### src/rtl/cb_param_crc_pkg.sv
// Shared constants, state encoding and helper functions for the connection box
// and other fabric blocks that reuse its serial CRC-8 frame check.
package cb_pkg;

    localparam int CRC_W = 8;
    localparam logic [CRC_W-1:0] CRC_POLY = 8'h07;

    // Program shift-register fill level, decoded from the bit counter.
    typedef enum logic [1:0] {
        ST_EMPTY,
        ST_LOADING,
        ST_FULL,
        ST_OVER
    } cb_state_e;

    function automatic logic [CRC_W-1:0] crc8_step(input logic [CRC_W-1:0] crc,
                                                   input logic             bit_in);
        logic fb;
        fb = crc[CRC_W-1] ^ bit_in;
        return {crc[CRC_W-2:0], 1'b0} ^ (fb ? CRC_POLY : {CRC_W{1'b0}});
    endfunction

    // Selector code 0 means "drive 0", so one extra code beyond the input bits.
    function automatic int sel_width(input int n_in, input int w);
        return $clog2(n_in * w + 1);
    endfunction

endpackage

### src/rtl/cb_param_crc_if.sv
// Program port and data channels of the connection box, bundled so the
// configuration master and the box share one typed connection.
interface cb_param_crc_if #(
    parameter int N_IN  = 4,
    parameter int N_OUT = 4,
    parameter int W     = 4
);

    logic                  prog_in;
    logic                  prog_en;
    logic                  prog_commit;
    logic                  prog_rb;
    logic                  prog_out;
    logic [N_IN*W-1:0]     in_flat;
    logic [N_OUT*W-1:0]    out_flat;
    logic                  cfg_valid;
    logic                  cfg_err;

    modport master (
        output prog_in,
        output prog_en,
        output prog_commit,
        output prog_rb,
        output in_flat,
        input  prog_out,
        input  out_flat,
        input  cfg_valid,
        input  cfg_err
    );

    modport slave (
        input  prog_in,
        input  prog_en,
        input  prog_commit,
        input  prog_rb,
        input  in_flat,
        output prog_out,
        output out_flat,
        output cfg_valid,
        output cfg_err
    );

endinterface

### src/rtl/cb_crc8_serial.sv
// Bit-serial CRC-8 remainder register; a good frame (payload then trailer,
// MSB first) leaves the remainder at zero.
module cb_crc8_serial
    import cb_pkg::*;
(
    input  logic             clk,
    input  logic             rst,
    input  logic             clear,
    input  logic             en,
    input  logic             bit_in,
    output logic [CRC_W-1:0] crc
);

    logic [CRC_W-1:0] crc_q;
    logic [CRC_W-1:0] crc_d;

    // Clear takes priority so a caller can restart a frame on any cycle.
    always_comb begin
        crc_d = crc_q;
        if (clear) begin
            crc_d = '0;
        end else if (en) begin
            crc_d = crc8_step(crc_q, bit_in);
        end
    end

    always_ff @(posedge clk or posedge rst) begin
        if (rst) begin
            crc_q <= '0;
        end else begin
            crc_q <= crc_d;
        end
    end

    assign crc = crc_q;

endmodule

### src/rtl/cb_param_crc.sv
// Parametrised connection box: serial CRC-checked program frame, shadow/active
// double buffer with readback, and a registered per-output-bit selector mux.
module cb_param_crc
    import cb_pkg::*;
#(
    parameter int N_IN  = 4,
    parameter int N_OUT = 4,
    parameter int W     = 4
) (
    input  logic          prog_clk,
    input  logic          rst,
    cb_param_crc_if.slave bus
);

    localparam int SEL_W      = sel_width(N_IN, W);
    localparam int IN_BITS    = N_IN * W;
    localparam int OUT_BITS   = N_OUT * W;
    localparam int CFG_BITS   = OUT_BITS * SEL_W;
    localparam int FRAME_BITS = CFG_BITS + CRC_W;
    localparam int CNT_W      = $clog2(FRAME_BITS + 2);
    localparam int EXT_W      = 1 << SEL_W;

    localparam logic [CNT_W-1:0] CNT_FULL = CNT_W'(FRAME_BITS);
    localparam logic [CNT_W-1:0] CNT_SAT  = CNT_W'(FRAME_BITS + 1);

    logic [FRAME_BITS-1:0] sreg_q,      sreg_d;
    logic [FRAME_BITS-1:0] active_q,    active_d;
    logic [CNT_W-1:0]      cnt_q,       cnt_d;
    logic                  cfg_valid_q, cfg_valid_d;
    logic                  cfg_err_q,   cfg_err_d;
    logic [OUT_BITS-1:0]   out_flat_q,  out_flat_d;

    logic [CRC_W-1:0]      crc;
    logic                  shift_en;
    logic                  commit_acc;
    logic                  rb_acc;
    logic                  frame_ok;
    cb_state_e             state;
    logic [EXT_W-1:0]      in_ext;

    // Shifting wins over both pulses, and commit wins over readback.
    assign shift_en   = bus.prog_en;
    assign commit_acc = !bus.prog_en && bus.prog_commit;
    assign rb_acc     = !bus.prog_en && !bus.prog_commit && bus.prog_rb;

    cb_crc8_serial u_crc (
        .clk    (prog_clk),
        .rst    (rst),
        .clear  (commit_acc || rb_acc),
        .en     (shift_en),
        .bit_in (bus.prog_in),
        .crc    (crc)
    );

    always_comb begin
        state = ST_LOADING;
        if (cnt_q == '0) begin
            state = ST_EMPTY;
        end else if (cnt_q == CNT_FULL) begin
            state = ST_FULL;
        end else if (cnt_q > CNT_FULL) begin
            state = ST_OVER;
        end
    end

    assign frame_ok = (state == ST_FULL) && (crc == '0);

    // A failed commit leaves active and cfg_valid alone but still restarts the frame.
    always_comb begin
        sreg_d      = sreg_q;
        active_d    = active_q;
        cnt_d       = cnt_q;
        cfg_valid_d = cfg_valid_q;
        cfg_err_d   = cfg_err_q;
        if (shift_en) begin
            sreg_d = {bus.prog_in, sreg_q[FRAME_BITS-1:1]};
            if (cnt_q != CNT_SAT) begin
                cnt_d = cnt_q + CNT_W'(1);
            end
        end else if (commit_acc) begin
            cnt_d = '0;
            if (frame_ok) begin
                active_d    = sreg_q;
                cfg_valid_d = 1'b1;
                cfg_err_d   = 1'b0;
            end else begin
                cfg_err_d   = 1'b1;
            end
        end else if (rb_acc) begin
            sreg_d = active_q;
            cnt_d  = '0;
        end
    end

    // Code 0 and every code above IN_BITS land on the zero-filled ends of this vector.
    always_comb begin
        in_ext            = '0;
        in_ext[IN_BITS:1] = bus.in_flat;
    end

    for (genvar j = 0; j < OUT_BITS; j++) begin : g_route
        logic [SEL_W-1:0] sel;
        assign sel           = active_q[j*SEL_W +: SEL_W];
        assign out_flat_d[j] = in_ext[sel];
    end

    always_ff @(posedge prog_clk or posedge rst) begin
        if (rst) begin
            sreg_q      <= '0;
            active_q    <= '0;
            cnt_q       <= '0;
            cfg_valid_q <= 1'b0;
            cfg_err_q   <= 1'b0;
            out_flat_q  <= '0;
        end else begin
            sreg_q      <= sreg_d;
            active_q    <= active_d;
            cnt_q       <= cnt_d;
            cfg_valid_q <= cfg_valid_d;
            cfg_err_q   <= cfg_err_d;
            out_flat_q  <= out_flat_d;
        end
    end

    assign bus.prog_out  = sreg_q[0];
    assign bus.out_flat  = out_flat_q;
    assign bus.cfg_valid = cfg_valid_q;
    assign bus.cfg_err   = cfg_err_q;

endmodule
### src/flat_wrapper.sv
// flat-port wrapper written by rule: the top's interface ports become plain ports
module cb_param_crc_flat import cb_pkg::*;
#(
    parameter int N_IN  = 4,
    parameter int N_OUT = 4,
    parameter int W     = 4
)
  (prog_clk, rst, bus_prog_in, bus_prog_en, bus_prog_commit, bus_prog_rb, bus_in_flat, bus_prog_out, bus_out_flat, bus_cfg_valid, bus_cfg_err);
  cb_param_crc_if #(.N_IN(N_IN), .N_OUT(N_OUT), .W(W)) bus_i ();
  input  logic prog_clk;
  input  logic rst;
  input wire logic [$bits(bus_i.prog_in)-1:0] bus_prog_in;
  input wire logic [$bits(bus_i.prog_en)-1:0] bus_prog_en;
  input wire logic [$bits(bus_i.prog_commit)-1:0] bus_prog_commit;
  input wire logic [$bits(bus_i.prog_rb)-1:0] bus_prog_rb;
  input wire logic [$bits(bus_i.in_flat)-1:0] bus_in_flat;
  output wire logic [$bits(bus_i.prog_out)-1:0] bus_prog_out;
  output wire logic [$bits(bus_i.out_flat)-1:0] bus_out_flat;
  output wire logic [$bits(bus_i.cfg_valid)-1:0] bus_cfg_valid;
  output wire logic [$bits(bus_i.cfg_err)-1:0] bus_cfg_err;
  assign bus_i.prog_in = bus_prog_in;
  assign bus_i.prog_en = bus_prog_en;
  assign bus_i.prog_commit = bus_prog_commit;
  assign bus_i.prog_rb = bus_prog_rb;
  assign bus_i.in_flat = bus_in_flat;
  assign bus_prog_out = bus_i.prog_out;
  assign bus_out_flat = bus_i.out_flat;
  assign bus_cfg_valid = bus_i.cfg_valid;
  assign bus_cfg_err = bus_i.cfg_err;
  cb_param_crc #(.N_IN(N_IN), .N_OUT(N_OUT), .W(W)) u_core (.prog_clk(prog_clk), .rst(rst), .bus(bus_i));
endmodule
### config.mk
export PLATFORM = ihp-sg13g2
export DESIGN_NAME = cb_param_crc_flat
export DESIGN_NICKNAME = d
export VERILOG_FILES = /design/src/rtl/cb_param_crc_pkg.sv /design/src/rtl/cb_param_crc_if.sv /design/src/rtl/cb_crc8_serial.sv /design/src/rtl/cb_param_crc.sv /design/src/flat_wrapper.sv
export SDC_FILE = /design/constraint.sdc
export NUM_CORES = 1
export LEC_CHECK = 0
export ABC_AREA = 1
export BUFFER_PORTS_ARGS = -buffer_cell sg13g2_buf_1
export CAP_MARGIN = 25
export CORE_MARGIN = 20
export CORE_UTILIZATION = 30
export DETAILED_ROUTE_END_ITERATION = 7
export MAX_ROUTING_LAYER = Metal4
export PLACE_DENSITY = 0.45
export SLEW_MARGIN = 15
export SYNTH_ARGS = -nofsm -noshare
export SYNTH_HDL_FRONTEND = slang
export SYNTH_SLANG_ARGS = --single-unit
### constraint.sdc
create_clock -name prog_clk -period 13.9 [get_ports prog_clk]
set_input_delay 2.085 -clock prog_clk [delete_from_list [all_inputs] [get_ports prog_clk]]
set_output_delay 2.085 -clock prog_clk [all_outputs]
set_load 0.01 [all_outputs]
-- Yosys cells after proc, flatten, opt, wreduce, memory -nomap -nowiden
Cells that the tools add are included.
- output and inout bits: 19
- register bits: 209
- equal/unequal tests: 5
- reduce and logical (&&, ||, !) cells: 16
- magnitude comparators: 17
- add/subtract/negate cells: 1
- bitwise operators: 3
- multiplexer cells: 46
- operator list (cell ; count):
    $mux W88 ; 3
    $lt A5 B6 Y1 const B ; 16
    $bmux W1 S5 ; 16
    $mux W7 ; 4
    $mux W1 ; 17
    $mux W8 ; 2
    $logic_not A8 Y1 ; 1
    $xor A8 B3 Y8 ; 1
    $add A7 B1 Y7 const B ; 1
    $eq A7 B7 Y1 const B ; 1
    $gt A7 B7 Y1 const B ; 1
    $logic_not A7 Y1 ; 1
    $ne A7 B7 Y1 const B ; 1
    $mux W2 ; 3
    $reduce_and A2 Y1 ; 3
    $logic_and A1 B1 Y1 ; 4
    $reduce_bool A2 Y1 ; 2
    $mux W3 ; 1
    $reduce_and A3 Y1 ; 1
    $reduce_bool A3 Y1 ; 1
    $eq A2 B2 Y1 const B ; 1
    $logic_not A1 Y1 ; 2
    $ne A2 B1 Y1 const B ; 1
    $ne A2 B2 Y1 const B ; 1
    3 further kinds ; 3

-- Logic depth before layout (Yosys ltp)
Gate-level depths: netlist (run 1).
- word-level depth: 7
- depth in mapped cells: 10

-- Hierarchy
A second synthesis (run 1) with hierarchy kept.
- cell total of the unflattened synthesis: 1660
- area total of the unflattened synthesis: 21870.8 um^2
- modules (own cells, without submodules) (module ; times used ; cells each ; area an instance (um^2)):
    cb_param_crc ; 1 ; 1616 ; 21195.8
    cb_crc8_serial ; 1 ; 44 ; 675.0

-- Worst setup path after synthesis (run 1)
Ideal clock, no wire load.
- kind: in2reg
- start point: in bus_prog_en
- end point: reg u_core.active_q[23]
- arrival time: 2763 ps
- stages: 9
- data required time: 13774 ps
- slack: 11010 ps
- path through: buf_8 -> inv_8 -> nand2_2 -> nor4_2 -> nand2_1 -> buf_4 -> buf_8 -> buf_8 -> o21ai_1
- longest elaborated chain between the ends: 3
- elaborated cells on any way between the ends: 4
- those cells by class: bitwise (1); reduce/logical (3)
- ends and longest elaborated chain (element ; line ; source):
    start, declared ; flat_wrapper.sv:13 ; input wire logic [$bits(bus_i.prog_en)-1:0] bus_prog_en;
    $logic_not A1 Y1 ; cb_param_crc.sv:43 ; assign commit_acc = !bus.prog_en && bus.prog_commit;
    $logic_and A1 B1 Y1 ; cb_param_crc.sv:43 ;
    $reduce_and A3 Y1 (no source line) (*) ; -- ;
    end signal, assigned ; cb_param_crc.sv:117 ; active_q <= active_d;
    end, declared ; cb_param_crc.sv:27 ; logic [FRAME_BITS-1:0] active_q, active_d;
Every way passes the cells marked *; elsewhere a longest branch is shown, timed or not.
A chain may end at the register's enable or synchronous reset.

==> results of run 1 <==
## cells by family after synthesis
kind of cell    Yosys count  share of synthesized area
compound gates          386                      0.161
simple gates            719                      0.259
buf+inv                 314                      0.108
xor+xnor                  1                   0.000668
flops                   209                      0.471
## report_power, final
group          internal (mW)  switching [mW]  total [mW]
logic                 0.0155          0.0464      0.0620
clock network          0.328           0.184       0.514
registers              0.830         0.00458       0.835
## per-layer routing
layer   vias to the layer above  share of wire  track usage
Metal4                        0          0.016            0
Metal3                      126           0.47        0.107
Metal1                     5663              -            -
Metal2                     4816           0.52        0.149
Metal5                        -              0            -
## worst register-to-register path, stage delays in order, from the launching register on
cell	delay, ns
dfrbpq_1	0.19
inv_2	0.04
nor3_2	0.12
inv_1	0.06
nor3_2	0.11
nand2_1	0.15
buf_1	0.17
buf_1	0.17
buf_1	0.18
buf_1	0.17
buf_1	0.18
buf_1	0.16
buf_1	0.16
o21ai_1	0.11
## layout make-up
type                       count  area, um^2  share of cell area
multi-input combinational   1106        9140               0.392
clock inverter                 1        5.44            0.000233
sequential                   209       10200               0.438
clock buffer                  34        1430              0.0614
timing repair buffer         200        1450              0.0622
inverter                     194        1080              0.0461
## flip-flops by register name, summed over array words and instances, names as in the netlist
| register | count |
|---|---|
| u_core.active_q | 88 |
| u_core.bus.out_flat | 16 |
| u_core.cnt_q | 7 |
| u_core.u_crc.crc | 8 |
| u_core.bus.cfg_err | 1 |
| u_core.bus.cfg_valid | 1 |
| u_core.sreg_q | 88 |
## final timing paths
path | slack (ns) | end | start | depth (start not counted)
setup / recovery | 10.02 | u_core.sreg_q[28] | rst | 10
hold reg to reg | 0.28 | u_core.bus.cfg_valid | u_core.bus.cfg_valid | 1
setup reg to reg | 11.82 | u_core.active_q[35] | u_core.cnt_q[4] | 13
min in group asynchronous | 2.11 | u_core.active_q[67] | rst | 2
max in group prog_clk | 10.08 | u_core.active_q[35] | bus_prog_en | 14
hold / removal | 0.28 | u_core.bus.cfg_valid | u_core.bus.cfg_valid | 1
## layout by cell type (no fill, tap or decap), types with 2 or more instances in the layout
cell      netlist  layout
nor4_1          5       5
nand4_1        13      13
a22oi_1         2       2
inv_2           4       4
nand2_1       461     461
nor2_1         77      77
dfrbpq_1      209     209
nand3_1       125     125
a21oi_1        79      79
nor2_2          2       2
buf_16          1      29
nand2b_1        2       2
buf_8          16       5
nor2b_1        11      11
inv_1         189     190
nor3_2          3       3
nor3_1         16      16
nand2_2         2       2
buf_1          54     200
o21ai_1       305     305
==> impl_metrics.json, run 1 <==
{
  "status": "finished, final reports clean",
  "drive_above_1_share": 0.0269,
  "synthTopCellsByCount": "nand2_1, o21ai_1, dfrbpq_1",
  "clk_latency_ns": 0.32,
  "cts.htree.levels": 2,
  "ant_nets": 0,
  "dp_slack_ns": 9.64,
  "vias": 10600,
  "fin_util": 0.328,
  "hold_buffers": 0,
  "ir_worst_vdd_mv": 1.48,
  "p_leak_nw": 3060,
  "metal2Wirelength_mm": 23.8,
  "via_per_inst": 6.08,
  "fin_area_um2": 23300,
  "synth_area_leader_cell": "dfrbpq_1",
  "postRouteWirelength_mm": 46.1,
  "yosys-top-cells-area": "dfrbpq_1, nand2_1, o21ai_1",
  "port_buffers": 40,
  "post_cts_resize_count": 0,
  "postCtsSetupBuffers": 0,
  "startpoint_type": "input port",
  "metal3_length_mm": 21.6,
  "avgRoutedWirePerCell_um": 26.5,
  "drc": 0,
  "hold_ws_ns": 0.280,
  "fill_cells": 4785,
  "drt_iter0_markers": 456,
  "syn_avg_cell_area_um2": 13.3,
  "first_pass_iters": 4,
  "worst_slack_ns": 10.02,
  "yosysUniqueCellTypes": 26,
  "yosysSeqAreaShare": 0.471,
  "cp.arrival_ns": 4.01,
  "die-area_um2": 95600,
  "tns_ns": 0,
  "dieWidth_um": 309,
  "fin_nets": 1765,
  "dp_hpwl_mm": 34.6,
  "yosysTopAreaCellShare": 0.471,
  "total_power_mw": 1.41,
  "slew_viol_final": 0,
  "syn-num-nets": 1651,
  "cpMaxStageDelayCell": "buf_1",
  "root_buffer": "buf_8",
  "start_util": 0.306,
  "area_growth_pct": 7.40,
  "placed_area_um2": 21900,
  "n_antenna_cell": 0,
  "antenna_found_initial": 0,
  "numCtsBuffers": 32,
  "worst-setup-path-type": "input port to asynchronous set/reset pin",
  "first_global_vias": 10700,
  "grt_pass1_wl_mm": 71.9,
  "fin_crit_sh": 0.279,
  "grt-ovfl-total": 0,
  "placed_cells": 1709,
  "ios": 41,
  "cp-end-kind": "asynchronous set/reset pin",
  "required_ns": 14.02,
  "drv_fanout": 0,
  "tightest_slew_ns": 0.358,
  "netlist_area_um2": 21700,
  "stdcell_count": 1744,
  "taps": 0,
  "skew_ns": 0.0182,
  "crit_family": "buffers and inverters",
  "yosysWarnings": 1,
  "fmax_ghz": 0.258,
  "crit_buf_inv": 10,
  "grt_util_all_layers": 0.0872,
  "crit_top_cell": "buf_1",
  "dominantRegCellSynth": "dfrbpq_1",
  "max-cap-violations": 0,
  "fin_crit_ns": 3.88,
  "synth.most_common_cell": "nand2_1",
  "powerDensity_nw_per_um2": 60.4,
  "worstPathMaxFanout": 8,
  "synth_seq_cells": 209,
  "clkSlewWorstSetupHoldPaths_ns": 0.03,
  "grt_max_degree": 9,
  "rsz0062_at_grt": "no",
  "crit_path_cell_trace": "buf_1 -> inv_1 -> buf_1 -> buf_1 -> buf_1 -> buf_1 -> buf_1 -> buf_1 -> buf_1 -> buf_1",
  "max_slew_margin": 0.857,
  "min_path_type": "register to register",
  "clock_sinks": 209,
  "dr_wl_metal4_um": 743,
  "clock_path_buffers": 3,
  "dieHeight_um": 309,
  "rows": 70,
  "synth_cells": 1629,
  "finalWeightedCongestion": 0.572,
  "timing.final.hold_violations": 0,
  "core_area_um2": 71100,
  "cts_tree": "done",
  "max_stage_delay_ns": 0.24,
  "setup_viol": 0
}
No activity file was read; power rests on OpenSTA's default activity.
==> inputs of run 2 (changes only) <==
ABC_AREA = 0   (was 1)
clock period = 3.86 ns   (was 13.9 ns; I/O delays follow)
==> impl_metrics.json, run 2 <==
{
  "status": "finished, final reports clean",
  "cts_tree": "done",
  "cp-end-kind": "register",
  "tns_ns": 0,
  "drv_fanout": 0,
  "netlist_area_um2": 20800,
  "grt_util_all_layers": 0.0727,
  "drt_iter0_markers": 304,
  "max_stage_delay_ns": 0.29,
  "dieHeight_um": 303,
  "min_path_type": "register to register",
  "fin_crit_ns": 1.91,
  "clkSlewWorstSetupHoldPaths_ns": 0.03,
  "die-area_um2": 92000,
  "postRouteWirelength_mm": 37.5,
  "syn_avg_cell_area_um2": 19.4,
  "first_pass_iters": 6,
  "reg2regPathDepth": 7,
  "n_antenna_cell": 0,
  "synth_seq_cells": 209,
  "ios": 41,
  "via_per_inst": 6.75,
  "cts.htree.levels": 2,
  "clock_sinks": 209,
  "max-cap-violations": 0,
  "fmax_ghz": 0.524,
  "yosysSeqAreaShare": 0.492,
  "setup_viol": 0,
  "crit_top_cell": "buf_1",
  "synth.most_common_cell": "dfrbpq_1",
  "metal3_length_mm": 17.3,
  "root_buffer": "buf_8",
  "ant_nets": 0,
  "hold_buffers": 0,
  "postCtsSetupBuffers": 0,
  "crit_family": "buffers and inverters",
  "tightest_slew_ns": 0.566,
  "antenna_found_initial": 0,
  "crit_path_cell_trace": "buf_1 -> inv_4 -> nor2_1 -> nand4_1 -> nor2_2 -> buf_2 -> buf_1 -> buf_1 -> mux2_1",
  "dp_hpwl_mm": 27.8,
  "p_leak_nw": 2960,
  "finalWeightedCongestion": 0.585,
  "grt-ovfl-total": 0,
  "final_common_cell": "dfrbpq_1",
  "first_global_vias": 8419,
  "timing.final.hold_violations": 0,
  "yosysUniqueCellTypes": 31,
  "cp.arrival_ns": 2.10,
  "powerDensity_nw_per_um2": 225,
  "dr_wl_metal4_um": 367,
  "clk_latency_ns": 0.31,
  "startpoint_type": "input port",
  "hold_ws_ns": 0.292,
  "required_ns": 4.05,
  "syn-num-nets": 1095,
  "layout_common_cells": "dfrbpq_1, buf_1, mux2_1, o21ai_1, nand2_1",
  "avgRoutedWirePerCell_um": 32.4,
  "start_util": 0.308,
  "cp_num_cells": 9,
  "metal2Wirelength_mm": 19.9,
  "crit_buf_inv": 5,
  "yosysTopAreaCellShare": 0.492,
  "cpMaxStageDelayCell": "buf_1",
  "numCtsBuffers": 32,
  "drive_above_1_share": 0.0363,
  "rows": 68,
  "yosysWarnings": 1,
  "slew_viol_final": 0,
  "post_cts_resize_count": 0,
  "core_area_um2": 67600,
  "hold_depth": 2,
  "fin_nets": 1178,
  "worstPathMaxFanout": 8,
  "vias": 7804,
  "port_buffers": 40,
  "rsz0062_at_grt": "no",
  "max_slew_margin": 0.774,
  "dominantRegCellSynth": "dfrbpq_1",
  "synthTopCellsByCount": "dfrbpq_1, mux2_1, o21ai_1",
  "yosys-top-cells-area": "dfrbpq_1, mux2_1, mux4_1",
  "synth_cells": 1073,
  "worst-setup-path-type": "input port to register",
  "skew_ns": 0.0115,
  "taps": 0,
  "area_growth_pct": 6.03,
  "grt_pass1_wl_mm": 58.2,
  "ir_worst_vdd_mv": 3.18,
  "fin_crit_sh": 0.495,
  "dieWidth_um": 303,
  "synth_area_leader_cell": "dfrbpq_1",
  "fill_cells": 4309,
  "clock_path_buffers": 3,
  "drc": 0,
  "grt_max_degree": 9
}
-- run 2: cell count changes in the layout (fill, tap and decap cells not counted), moves of 15 or more --
cell      delta
nand3_1    -105
buf_1       -26
nand2_1    -364
mux2_1     +119
a21oi_1     +16
mux4_1      +48
o21ai_1    -201
inv_1      -156
and2_1      +88
a221oi_1    +15
nor2_1      -60
a22oi_1     +16
-- run 2: stage by stage --
stage / cells / setup WS (ns) / cell area [um^2] / utilization / power, mW
after floorplan: 1073 / 1.28 / 20800 / - / 3.11
after global placement: 1122 / 1.63 / 20600 / 0.305 / 3.17
after detailed placement: 1122 / 1.61 / 20600 / 0.305 / 3.17
after CTS: 1157 / 1.93 / 22100 / 0.326 / 5.00
after global routing: 1157 / 1.81 / 22100 / 0.326 / 5.09
final: 1157 / 1.95 / 22100 / 0.326 / 4.97
-- run 2: area by class of cell --
| class | instances | area (um^2) | area share |
|---|---|---|---|
| Sequential cell | 209 | 10200 | 0.464 |
| Inverter | 36 | 205 | 0.00930 |
| Multi-Input combinational cell | 701 | 8890 | 0.403 |
| Timing Repair Buffer | 176 | 1280 | 0.0581 |
| Clock buffer | 34 | 1430 | 0.0650 |
| Clock inverter | 1 | 5.44 | 0.000247 |
-- run 2: final timing paths --
kind / to / from / slack [ns]
worst max-delay path: u_core.active_q[40] / bus_prog_commit / 1.95
worst min-delay path: u_core.sreg_q[84] / u_core.sreg_q[84] / 0.29
worst max register to register: u_core.active_q[40] / u_core.u_crc.crc[7] / 2.08
worst min register to register: u_core.sreg_q[84] / u_core.sreg_q[84] / 0.29
max in group asynchronous: u_core.u_crc.crc[3] / rst / 2.33
min in group asynchronous: u_core.active_q[9] / rst / 0.56
-- run 2: logic make-up after synthesis --
group                     share of synthesized area
buffers and inverters                        0.0803
DFF                                           0.492
AOI/OAI and AO/OA                             0.107
and+or+nand+nor                               0.122
xor gates and xnor gates                    0.00628
muxes                                         0.192
-- run 2: worst register-to-register path, stage by stage (launching register included) --
cell,delay (ns)
dfrbpq_1,0.20
nor4_2,0.16
nand4_1,0.15
nor2_2,0.21
buf_2,0.20
buf_1,0.24
buf_1,0.29
mux2_1,0.22
-- run 2: per-layer routing --
layer | up-vias | part of all wire | GRT usage
Metal2 | 3609 | 0.53 | 0.126
Metal1 | 4143 | - | -
Metal5 | - | 0 | -
Metal3 | 52 | 0.46 | 0.0885
Metal4 | 0 | 0.0098 | 0
-- run 2: report_power, final --
group	switching, mW	internal, mW	total (mW)
Clock	0.648	1.18	1.83
Combinational	0.125	0.0591	0.184
Sequential	0.00755	2.95	2.95
==> inputs of run 3 (changes only) <==
ABC_AREA = 1   (was 0)
clock period = 1.9 ns   (was 3.86 ns; I/O delays follow)
==> impl_metrics.json, run 3 (synthesis results as in run 1) <==
{
  "grt-ovfl-total": 0,
  "metal3_length_mm": 22.3,
  "min_to": "u_core.sreg_q[87]",
  "rsz0062_at_grt": "no",
  "p_seq_frac": 0.592,
  "drt_iter0_markers": 414,
  "powerDensity_nw_per_um2": 435,
  "internal_power_mw": 8.60,
  "slew_viol_final": 0,
  "setup_viol": 0,
  "port_buffers": 40,
  "cpMaxStageDelayCell": "dfrbpq_1",
  "taps": 0,
  "root_buffer": "buf_8",
  "via_per_inst": 6.06,
  "p_leak_nw": 3030,
  "tightest_slew_ns": 0.320,
  "total_power_mw": 10.3,
  "swShare": 0.166,
  "first_pass_iters": 5,
  "dieHeight_um": 309,
  "min_path_type": "input port to register",
  "rows": 70,
  "cp-end-kind": "register",
  "dr_wl_metal4_mm": 1.38,
  "dp_slack_ns": 0.208,
  "postCtsSetupBuffers": 0,
  "clock_path_buffers": 3,
  "hold_start": "bus_prog_in",
  "drv_fanout": 0,
  "required_ns": 2.09,
  "p_sw_mw": 1.71,
  "avgRoutedWirePerCell_um": 26.6,
  "fin_util": 0.334,
  "placed_area_um2": 22300,
  "fin_area_um2": 23700,
  "r2r_setup_slack_ns": 0.44,
  "grt_util_all_layers": 0.0903,
  "grt_max_degree": 9,
  "crit_path_cell_trace": "inv_2 -> nor3_2 -> inv_1 -> nor3_2 -> nand2_1 -> buf_8 -> buf_4 -> buf_1 -> buf_1 -> o21ai_1",
  "numCtsBuffers": 32,
  "placed_cells": 1741,
  "postRouteWirelength_mm": 47.3,
  "drc": 0,
  "crit_buf_inv": 6,
  "clkSlewWorstSetupHoldPaths_ns": 0.03,
  "max_stage_delay_ns": 0.19,
  "max_slew_margin": 0.872,
  "grt_pass1_wl_mm": 73.4,
  "vias": 10800,
  "worst-setup-path-type": "register to register",
  "hold_buffers": 0,
  "hold_ws_ns": 0.217,
  "ant_nets": 0,
  "dp_hpwl_mm": 35.9,
  "ios": 41,
  "reg2regPathDepth": 10,
  "reg2reg_from": "u_core.cnt_q[4]",
  "cp.arrival_ns": 1.64,
  "fin_nets": 1797,
  "worstPathMaxFanout": 8,
  "timing.final.hold_violations": 0,
  "worst_slack_ns": 0.443,
  "ir_worst_vdd_mv": 13.8,
  "crit_family": "buffers and inverters",
  "combPwrFrac": 0.047,
  "dieWidth_um": 309,
  "hold_depth": 3,
  "n_antenna_cell": 0,
  "metal2Wirelength_mm": 23.6,
  "antenna_found_initial": 0,
  "startpoint_type": "register",
  "fin_crit_sh": 0.767,
  "fill_cells": 4795,
  "skew_ns": 0.00721,
  "routed.top_layer": "Metal4",
  "tns_ns": 0,
  "first_global_vias": 10900,
  "r2r-end": "u_core.active_q[9]",
  "cts_tree": "done",
  "start_util": 0.306,
  "layout_common_cells": "nand2_1, o21ai_1, dfrbpq_1, buf_1, inv_1",
  "final_common_cell": "nand2_1",
  "status": "finished, final reports clean",
  "drive_above_1_share": 0.0434,
  "die-area_um2": 95600,
  "cts.htree.levels": 2,
  "post_cts_resize_count": 0,
  "stdcell_count": 1776,
  "fmax_ghz": 0.686,
  "fin_crit_ns": 1.46,
  "core_area_um2": 71100,
  "area_growth_pct": 9.19,
  "clk_latency_ns": 0.32,
  "finalWeightedCongestion": 0.573,
  "max-cap-violations": 0,
  "clkPwrFrac": 0.361,
  "clock_sinks": 209
}
[run 3: changes by cell type in the layout (fill, tap and decap cells not counted), moves of 29 or more]
cell     change
nand2_1    +364
o21ai_1    +201
inv_1      +155
mux2_1     -119
nand3_1    +105
and2_1      -88
nor2_1      +60
mux4_1      -48
buf_1       +29
[run 3: worst reg2reg max path: stages (launching register included)]
cell      delay (ns)
dfrbpq_1        0.19
inv_2           0.04
nor3_2          0.12
inv_1           0.06
nor3_2          0.11
nand2_1         0.17
buf_8           0.15
buf_4           0.09
buf_1           0.15
buf_1           0.16
o21ai_1         0.10
[run 3: area by class of cell]
cell class,instances,area (um^2),share of cell area
inverter,194,1080,0.0456
multi-input combinational,1106,9140,0.385
clock inverter,1,5.44,0.000229
sequential,209,10200,0.431
clock buffer,34,1430,0.0604
timing repair buffer,232,1830,0.0773
[run 3: power groups by stage]
stage | registers [mW] | clock network (mW) | logic (mW)
after floorplan | 6.15 | 0 | 0.322
after global placement | 6.16 | 0 | 0.494
after detailed placement | 6.16 | 0 | 0.493
after CTS | 6.10 | 3.80 | 0.497
after global routing | 6.11 | 3.97 | 0.556
final | 6.11 | 3.73 | 0.486
[run 3: worst max-delay path by stage]
stage	from	to	slack, ns	cells after the start
after global placement	bus_prog_en	u_core.sreg_q[59]	0.28	9
after CTS	u_core.cnt_q[4]	u_core.active_q[9]	0.40	10
after global routing	u_core.cnt_q[6]	u_core.active_q[8]	0.29	10
after floorplan	rst	u_core.active_q[0]	0.49	1
after detailed placement	bus_prog_en	u_core.active_q[9]	0.21	10
final	u_core.cnt_q[4]	u_core.active_q[9]	0.44	10
[run 3: routing by layer]
layer   global-route usage  up-vias
Metal1                   -     5712
Metal2               0.152     4867
Metal3               0.114      189
Metal4                   0        0
Metal5                   -        -
